## src/rtl/tiny_boot_loader.sv

```systemverilog
// Serial program loader: receives a sync/length/data/checksum frame over rx into a 256x8 RAM, then releases the core.
// Latency: core_run rises one cycle after the checksum byte's stop-bit sample; core_rdata is combinational from RAM.
// Backpressure: none; rx is free-running 8N1. Optional TINY_LOADER_RELOAD_EN lets a 0xA5 byte in RUN restart loading.
module tiny_boot_loader #(
    parameter int CLKS_PER_BIT = 16
) (
    input  logic       clk,
    input  logic       nreset,
    input  logic       rx,
    output logic       core_run,
    input  logic [7:0] core_addr,
    input  logic       core_write,
    input  logic [7:0] core_wdata,
    output logic [7:0] core_rdata,
    output logic       busy,
    output logic       load_error
);

    localparam logic [7:0] CNT_LAST  = 8'(CLKS_PER_BIT - 1);
    localparam logic [7:0] HALF_LAST = 8'((CLKS_PER_BIT / 2) - 1);
    localparam logic [7:0] SYNC_BYTE = 8'hA5;

    typedef enum logic [1:0] {RX_IDLE, RX_START, RX_DATA, RX_STOP} rx_state_t;
    typedef enum logic [2:0] {HUNT, LEN, DATA, CSUM, RUN} state_t;

    logic [7:0] ram [256];

    // receiver
    logic       rx_meta, rx_sync, rx_prev;
    rx_state_t  rx_state, rx_state_nxt;
    logic [7:0] rx_cnt, rx_cnt_nxt;
    logic [2:0] rx_bit, rx_bit_nxt;
    logic [7:0] rx_shift, rx_shift_nxt;
    logic       byte_vld, byte_vld_nxt;
    logic       frame_err, frame_err_nxt;
    logic       rx_en;

    // frame FSM
    state_t     state, state_nxt;
    logic [8:0] len_rem, len_rem_nxt;
    logic [7:0] ptr, ptr_nxt;
    logic [7:0] sum, sum_nxt;
    logic       load_error_nxt;
    logic       ld_we;

    logic       ram_we;
    logic [7:0] ram_waddr;
    logic [7:0] ram_wdat;

`ifdef TINY_LOADER_RELOAD_EN
    assign rx_en = 1'b1;
`else
    assign rx_en = (state != RUN);
`endif

    // Sync flops reset low so a line already low at release never looks like a start edge.
    always_ff @(posedge clk) begin
        if (nreset) begin
            rx_meta <= 1'b0;
            rx_sync <= 1'b0;
            rx_prev <= 1'b0;
        end else begin
            rx_meta <= rx;
            rx_sync <= rx_meta;
            rx_prev <= rx_sync;
        end
    end

    always_ff @(posedge clk) begin
        if (nreset) begin
            rx_state  <= RX_IDLE;
            rx_cnt    <= '0;
            rx_bit    <= '0;
            rx_shift  <= '0;
            byte_vld  <= 1'b0;
            frame_err <= 1'b0;
        end else begin
            rx_state  <= rx_state_nxt;
            rx_cnt    <= rx_cnt_nxt;
            rx_bit    <= rx_bit_nxt;
            rx_shift  <= rx_shift_nxt;
            byte_vld  <= byte_vld_nxt;
            frame_err <= frame_err_nxt;
        end
    end

    always_comb begin
        rx_state_nxt  = rx_state;
        rx_cnt_nxt    = rx_cnt + 8'd1;
        rx_bit_nxt    = rx_bit;
        rx_shift_nxt  = rx_shift;
        byte_vld_nxt  = 1'b0;
        frame_err_nxt = 1'b0;
        case (rx_state)
            RX_IDLE: begin
                rx_cnt_nxt = '0;
                rx_bit_nxt = '0;
                if (rx_prev && !rx_sync)
                    rx_state_nxt = RX_START;
            end
            RX_START: begin
                if (rx_cnt == HALF_LAST) begin
                    rx_cnt_nxt   = '0;
                    rx_state_nxt = rx_sync ? RX_IDLE : RX_DATA;
                end
            end
            RX_DATA: begin
                if (rx_cnt == CNT_LAST) begin
                    rx_cnt_nxt   = '0;
                    rx_shift_nxt = {rx_sync, rx_shift[7:1]};
                    rx_bit_nxt   = rx_bit + 3'd1;
                    if (rx_bit == 3'd7)
                        rx_state_nxt = RX_STOP;
                end
            end
            RX_STOP: begin
                if (rx_cnt == CNT_LAST) begin
                    rx_cnt_nxt    = '0;
                    rx_state_nxt  = RX_IDLE;
                    byte_vld_nxt  = rx_sync;
                    frame_err_nxt = !rx_sync;
                end
            end
            default: rx_state_nxt = RX_IDLE;
        endcase
        if (!rx_en) begin
            rx_state_nxt = RX_IDLE;
            rx_cnt_nxt   = '0;
            rx_bit_nxt   = '0;
        end
    end

    always_ff @(posedge clk) begin
        if (nreset) begin
            state      <= HUNT;
            len_rem    <= '0;
            ptr        <= '0;
            sum        <= '0;
            load_error <= 1'b0;
        end else begin
            state      <= state_nxt;
            len_rem    <= len_rem_nxt;
            ptr        <= ptr_nxt;
            sum        <= sum_nxt;
            load_error <= load_error_nxt;
        end
    end

    always_comb begin
        state_nxt      = state;
        len_rem_nxt    = len_rem;
        ptr_nxt        = ptr;
        sum_nxt        = sum;
        load_error_nxt = load_error;
        ld_we          = 1'b0;
        if (frame_err) begin
            state_nxt      = HUNT;
            load_error_nxt = 1'b1;
        end else if (byte_vld) begin
            case (state)
                HUNT: begin
                    if (rx_shift == SYNC_BYTE)
                        state_nxt = LEN;
                end
                LEN: begin
                    len_rem_nxt = (rx_shift == 8'd0) ? 9'd256 : {1'b0, rx_shift};
                    ptr_nxt     = '0;
                    sum_nxt     = '0;
                    state_nxt   = DATA;
                end
                DATA: begin
                    ld_we       = 1'b1;
                    ptr_nxt     = ptr + 8'd1;
                    sum_nxt     = sum + rx_shift;
                    len_rem_nxt = len_rem - 9'd1;
                    if (len_rem == 9'd1)
                        state_nxt = CSUM;
                end
                CSUM: begin
                    if (rx_shift == sum) begin
                        state_nxt      = RUN;
                        load_error_nxt = 1'b0;
                    end else begin
                        state_nxt      = HUNT;
                        load_error_nxt = 1'b1;
                    end
                end
                RUN: begin
`ifdef TINY_LOADER_RELOAD_EN
                    if (rx_shift == SYNC_BYTE)
                        state_nxt = LEN;
`endif
                end
                default: state_nxt = HUNT;
            endcase
        end
    end

    // Loader and core writes are mutually exclusive by state; the loader path wins regardless.
    assign ram_we    = !nreset && (ld_we || (state == RUN && core_write));
    assign ram_waddr = ld_we ? ptr : core_addr;
    assign ram_wdat  = ld_we ? rx_shift : core_wdata;

    always_ff @(posedge clk) begin
        if (ram_we)
            ram[ram_waddr] <= ram_wdat;
    end

    assign core_rdata = ram[core_addr];
    assign core_run   = (state == RUN);
    assign busy       = (state == LEN) || (state == DATA) || (state == CSUM);

endmodule

```

## config.mk

```make
export PLATFORM = ihp-sg13g2
export DESIGN_NAME = tiny_boot_loader
export DESIGN_NICKNAME = d
export VERILOG_FILES = /design/src/rtl/tiny_boot_loader.sv
export SDC_FILE = /design/constraint.sdc
export NUM_CORES = 2
export LEC_CHECK = 0
export BUFFER_PORTS_ARGS = -buffer_cell sg13g2_buf_2
export CORE_AREA = 18 18 659 662
export CTS_BUF_LIST = sg13g2_buf_4
export DETAILED_ROUTE_END_ITERATION = 16
export DIE_AREA = 0 0 677 680
export GPL_ROUTABILITY_DRIVEN = 0
export GPL_TIMING_DRIVEN = 1
export SLEW_MARGIN = 20
export SYNTH_ARGS = -nofsm -noshare
export SYNTH_HDL_FRONTEND = slang
export SYNTH_SLANG_ARGS = --single-unit
export TNS_END_PERCENT = 100
```

## constraint.sdc

```tcl
create_clock -name clk -period 2.8 [get_ports clk]
set_input_delay 0.42 -clock clk [delete_from_list [all_inputs] [get_ports clk]]
set_output_delay 0.42 -clock clk [all_outputs]
set_load 0.02 [all_outputs]
```

# --- After elaboration in Yosys (flattened, before gate mapping) ---
# Memories as Yosys holds them, arrays and structs flattened.
# Index checks and enable logic that the tools add are counted.
totals:
  register_bits: 55
  ram_bits: 2048
  out_inout_bits: 11
  memories: 1
memory_table:
  columns: ["memory", "words", "width", "rd", "rd_ports_with_merged_regs", "wr", "line", "text"]
  rows:
  - ["ram", 256, 8, 1, 0, 1, "26", "logic [7:0] ram [256];"]
op_classes:
  n_addsub: 5
  n_eq_ne: 21
  mux: 31
  bitwise_logic: 5
  n_reduce_logical: 25
op_table:
  columns: ["operator", "n"]
  rows:
  - ["8-bit 2-to-1 mux", 4]
  - ["8-bit case mux with 2 select lines", 2]
  - ["8-bit case mux with 3 select lines", 1]
  - ["9-bit case mux with 2 select lines", 1]
  - ["8-bit by 1-bit adder with 8-bit output, second input constant", 2]
  - ["3-bit case mux with 5 select lines", 1]
  - ["2-bit != test, second input constant", 7]
  - ["2-bit 2-to-1 mux", 6]
  - ["3-bit 2-to-1 mux", 4]
  - ["9-bit by 1-bit equality test with 1-bit output, second input constant", 1]
  - ["1-bit 2-to-1 mux", 9]
  - ["9-bit 2-to-1 mux", 1]
  - ["9-bit by 1-bit subtractor with 9-bit output, second input constant", 1]
  - ["8-bit adder", 1]
  - ["8-bit by 3-bit equality test with 1-bit output, second input constant", 1]
  - ["8-bit by 4-bit equality test with 1-bit output, second input constant", 1]
  - ["8-bit equality test", 1]
  - ["8-bit equality test, second input constant", 1]
  - ["8-bit zero test", 1]
  - ["2-bit case mux with 4 select lines", 1]
  - ["2-bit nonzero test", 4]
  - ["3-bit by 2-bit equality test with 1-bit output, second input constant", 2]
  - ["3-bit equality test, second input constant", 2]
  - ["3-bit case mux with 2 select lines", 1]
  - ["other kinds (17)", 31]

# --- Logic depth before layout (Yosys ltp) ---
depth:
  word_depth: 8
  depth_mapped: 15

# --- Worst setup path before layout ---
# OpenSTA, ideal clock, no wires.
synth_path:
  path_type: "input -> output"
  startpoint: "input port core_addr[2]"
  endpoint: "output port core_rdata[1]"
  arrival_time_ns: 1.892
  required_time_ns: 2.380
  slack_ns: 0.488
  path_stages: 8
  path_buffers: 4
  cell_sequence: "buf_8 > buf_4 > buf_4 > buf_2 > mux4_1 > mux4_1 > mux4_1 > mux4_1"
synth_between:
  elab_chain_cells: 1
synth_rtl:
  columns: ["item", "line", "text"]
  rows:
  - ["from (decl)", "11", "input logic [7:0] core_addr,"]
  - ["memory 256 x 8 bit", null, null]
  - ["to (decl)", "14", "output logic [7:0] core_rdata,"]
# Every way passes these cells.

# --- Final worst setup path ---
layout_path:
  startpoint: "memory ram[115][3]"
  endpoint: "output port core_rdata[3]"
layout_between:
  elab_chain_cells: 1
layout_rtl:
  columns: ["item", "line"]
  rows:
  - ["from (decl)", "26"]
  - ["memory 256 x 8 bit", null]
# Every way passes these cells.

==> impl_metrics.tcl <==
set metrics [dict create \
    clkSlewWorstSetupHoldPaths_ns 0.05 \
    via_per_inst 6.02 \
    cts_max_level 6 \
    drt_iter0_markers 2540 \
    yosys.area_share.simple_pct 3.04 \
    core_mm2 0.411 \
    synthCells 6481 \
    portBuffers 30 \
    die_x_um 677 \
    cts_buffer_depth 4 \
    hold_depth 6 \
    drtPass1Iterations 5 \
    nets 9503 \
    ys_types 39 \
    hp-class "in2reg" \
    drive_gt1_share_pct 15.1 \
    rr_worst_depth 13 \
    max-cap-violations 0 \
    finClkSkew_ns 0.0372 \
    fin_crit_ns 3.05 \
    grt_pass1_vias 64249 \
    muxShareOfSynthArea_pct 33.7 \
    worst-path-buf-inv 4 \
    dp_cells 9006 \
    postRouteAntennaNets 0 \
    maxSlewHeadroom_pct 65.7 \
    ys_ff_latch 2103 \
    vias 58444 \
    timing.rr.end "ram[39][7]$_DFFE_PP_" \
    top_usage_layer "Metal2" \
    slew_viol_final 0 \
    cpPeakStageDelay_ns 0.26 \
    crit_family "buffers and inverters" \
    synth_comb_area_leader "multiplexers" \
    synth_largest_area_cell "dfrbpq_1" \
    hold_violations 0 \
    insertion_delay_ns 0.77 \
    whs_endpoint "ram[9][5]$_DFFE_PP_" \
    drc 0 \
    cts_tree "done" \
    period_share_pct 109 \
    outcome "complete, but fails checks" \
    syn-cell-area_mm2 0.184 \
    synth_flop_cell "dfrbpq_1" \
    powerDensity_mw_per_mm2 271 \
    syn_to_final_growth_pct 15.6 \
    dieHeight_um 680 \
    hpwl_mm 282 \
    wire_per_inst_um 39.2 \
    crit_chain "mux4_1 -> mux4_1 -> a22oi_1 -> buf_2 -> nand2_2 -> a22oi_1 -> buf_8 -> nand3_1 -> buf_4 -> buf_8" \
    critPathKind "reg2out" \
    grtUsageTotal_pct 10.4 \
    yosysWarnings 1 \
    synth_compound_area_share_pct 0.962 \
    clock-root-buffer "buf_4" \
    clock-sinks 2103 \
    critPathRequiredTime_ns 2.38 \
    grt_max_degree 17 \
    synth-seq-area-share_pct 55.9 \
    layout_common_cells "2,103 x tiehi, 2,086 x mux2_1, 2,074 x dfrbpq_1" \
    avgSynthCellArea_um2 28.4 \
    worst_slew_pin_slew_ns 0.859 \
    rsz0062_at_grt "true" \
    pin_count 31 \
    synthTopCellsByArea "dfrbpq_1 56%, mux2_1 21%, mux4_1 13%" \
    end_kind "output port" \
    drv_fanout 2 \
    synthDominantCellAreaShare_pct 55.9 \
    fmax_mhz 328 \
    crit_fanout 2 \
    ir_worst_vdd_uv 4770 \
    fp-row-count 170 \
    setup_viol 6 \
    die_area_mm2 0.460 \
    fill_cells 21284 \
    post_dp_cell_area_mm2 0.204 \
    min-delay-start "core_wdata[5]" \
    start_util_pct 44.8 \
    setup_ws_ns -0.252 \
    cts_buffers 459 \
    grt_pass1_wl_mm 547 \
    tapCellCount 0 \
    synthXorXnorAreaFrac_pct 0.126 \
    grt_util_metal4_pct 0.0913 \
    crit_slowest_cell "mux4_1" \
    grt.metal2_usage_pct 24.4 \
    grt_remaining_overflow 0 \
    finalPower_w 0.0576 \
    crit_arrival_ns 2.63 \
    antenna_found_initial 6 \
    routed_wl_mm 380 \
    final_area_mm2 0.213 \
    fin_util_pct 51.7 \
    r2r-start "state[1]$_SDFFE_PP0P_" \
    rrSetupSlack_ns 0.20 \
    violations "fanout limit, setup timing" \
    cp-start-kind "flip-flop" \
    final_common_cell "tiehi" \
    leakage_nw 13700 \
    grtUsagemetal3_pct 17.6 \
    stdcell_count 9701 \
]
[area by class of cell]
| cell class | count | area [um^2] | area share (%) |
|---|---|---|---|
| multi-input cells | 3530 | 69800 | 32.8 |
| clock inverters | 207 | 1270 | 0.595 |
| repair buffers | 1264 | 16600 | 7.78 |
| diodes | 7 | 38.1 | 0.0179 |
| flip-flops and latches | 2103 | 103000 | 48.4 |
| clock buffers | 465 | 6750 | 3.17 |
| tie cells | 2103 | 15300 | 7.17 |
| inverters | 22 | 120 | 0.0563 |
[worst max-delay path by stage]
stage,from,to,slack [ns],depth (start not counted)
global placement,core_addr[1],core_rdata[2],-0.61,14
detailed placement,core_addr[0],core_rdata[3],-1.35,15
floorplan,core_addr[2],core_rdata[1],0.49,8
finish,ram[115][3]$_DFFE_PP_,core_rdata[3],-0.25,10
global route,ram[119][3]$_DFFE_PP_,core_rdata[3],-0.72,10
CTS,ram[119][3]$_DFFE_PP_,core_rdata[3],-0.59,10
[where the power goes]
part | internal, W | total [W] | switching, W
registers | 0.0406 | 0.0406 | 0.0000497
clock network | 0.00638 | 0.0141 | 0.00769
logic | 0.00143 | 0.00290 | 0.00147
[flip-flops by register name (all words and copies together), names as in the netlist]
| register | flops |
|---|---|
| rx_cnt | 8 |
| rx_meta | 1 |
| ptr | 8 |
| sum | 8 |
| frame_err | 1 |
| load_error | 1 |
| ram | 2048 |
| rx_sync | 1 |
| rx_prev | 1 |
| rx_state | 2 |
| byte_vld | 1 |
| len_rem | 9 |
| state | 3 |
| rx_bit | 3 |
| rx_shift | 8 |
[metal layers]
layer,wire length (um),up-vias
Metal5,27,-
Metal4,5010,4
Metal3,176000,610
Metal2,198000,27656
Metal1,-,30174
[cell usage after synthesis, types with 44 or more instances]
cell type	number
a21oi_1	57
a22oi_1	44
buf_1	147
buf_2	295
buf_4	171
buf_8	206
dfrbpq_1	2103
mux2_1	2089
mux4_1	635
nand2_1	79
nor2_1	164
nor2_2	147
o21ai_1	56
[what timing repair did]
| action | in CTS | in global routing |
|---|---|---|
| gates resized for setup | 51 | 29 |
| setup buffers | 4 | 15 |
| endpoints found under the setup margin | 8 | 326 |
| endpoints found under the hold margin | 3 | 4 |
| hold buffers | 2 | 3 |
| pin swaps | 15 | 12 |
[logic make-up after synthesis]
kind of cell / count (synthesis)
muxes: 2724
DFF: 2103
buffers and inverters: 847
and+or+nand+nor: 613
AOI/OAI and AO/OA: 177
xor gates and xnor gates: 16
other: 1
[through the flow]
| step | hold WS (ns) | setup TNS (ns) | setup WS (ns) |
|---|---|---|---|
| 2_1_floorplan | 0.246 | 0 | 0.488 |
| 3_3_place_gp | 0.250 | -2.97 | -0.611 |
| 3_5_place_dp | 0.261 | -259.52 | -1.35 |
| 4_1_cts | 0.0265 | -2.07 | -0.593 |
| 5_1_grt | 0.0673 | -3.07 | -0.716 |
| 6_report | 0.234 | -0.778 | -0.252 |
[worst min-delay path, cell delays in order]
cell and delay (ns):
buf_2 0.06, nand2_1 0.03, o21ai_1 0.07, buf_8 0.12
buf_8 0.12, mux2_1 0.11
Note: power is estimated with default switching activity, not from simulation.
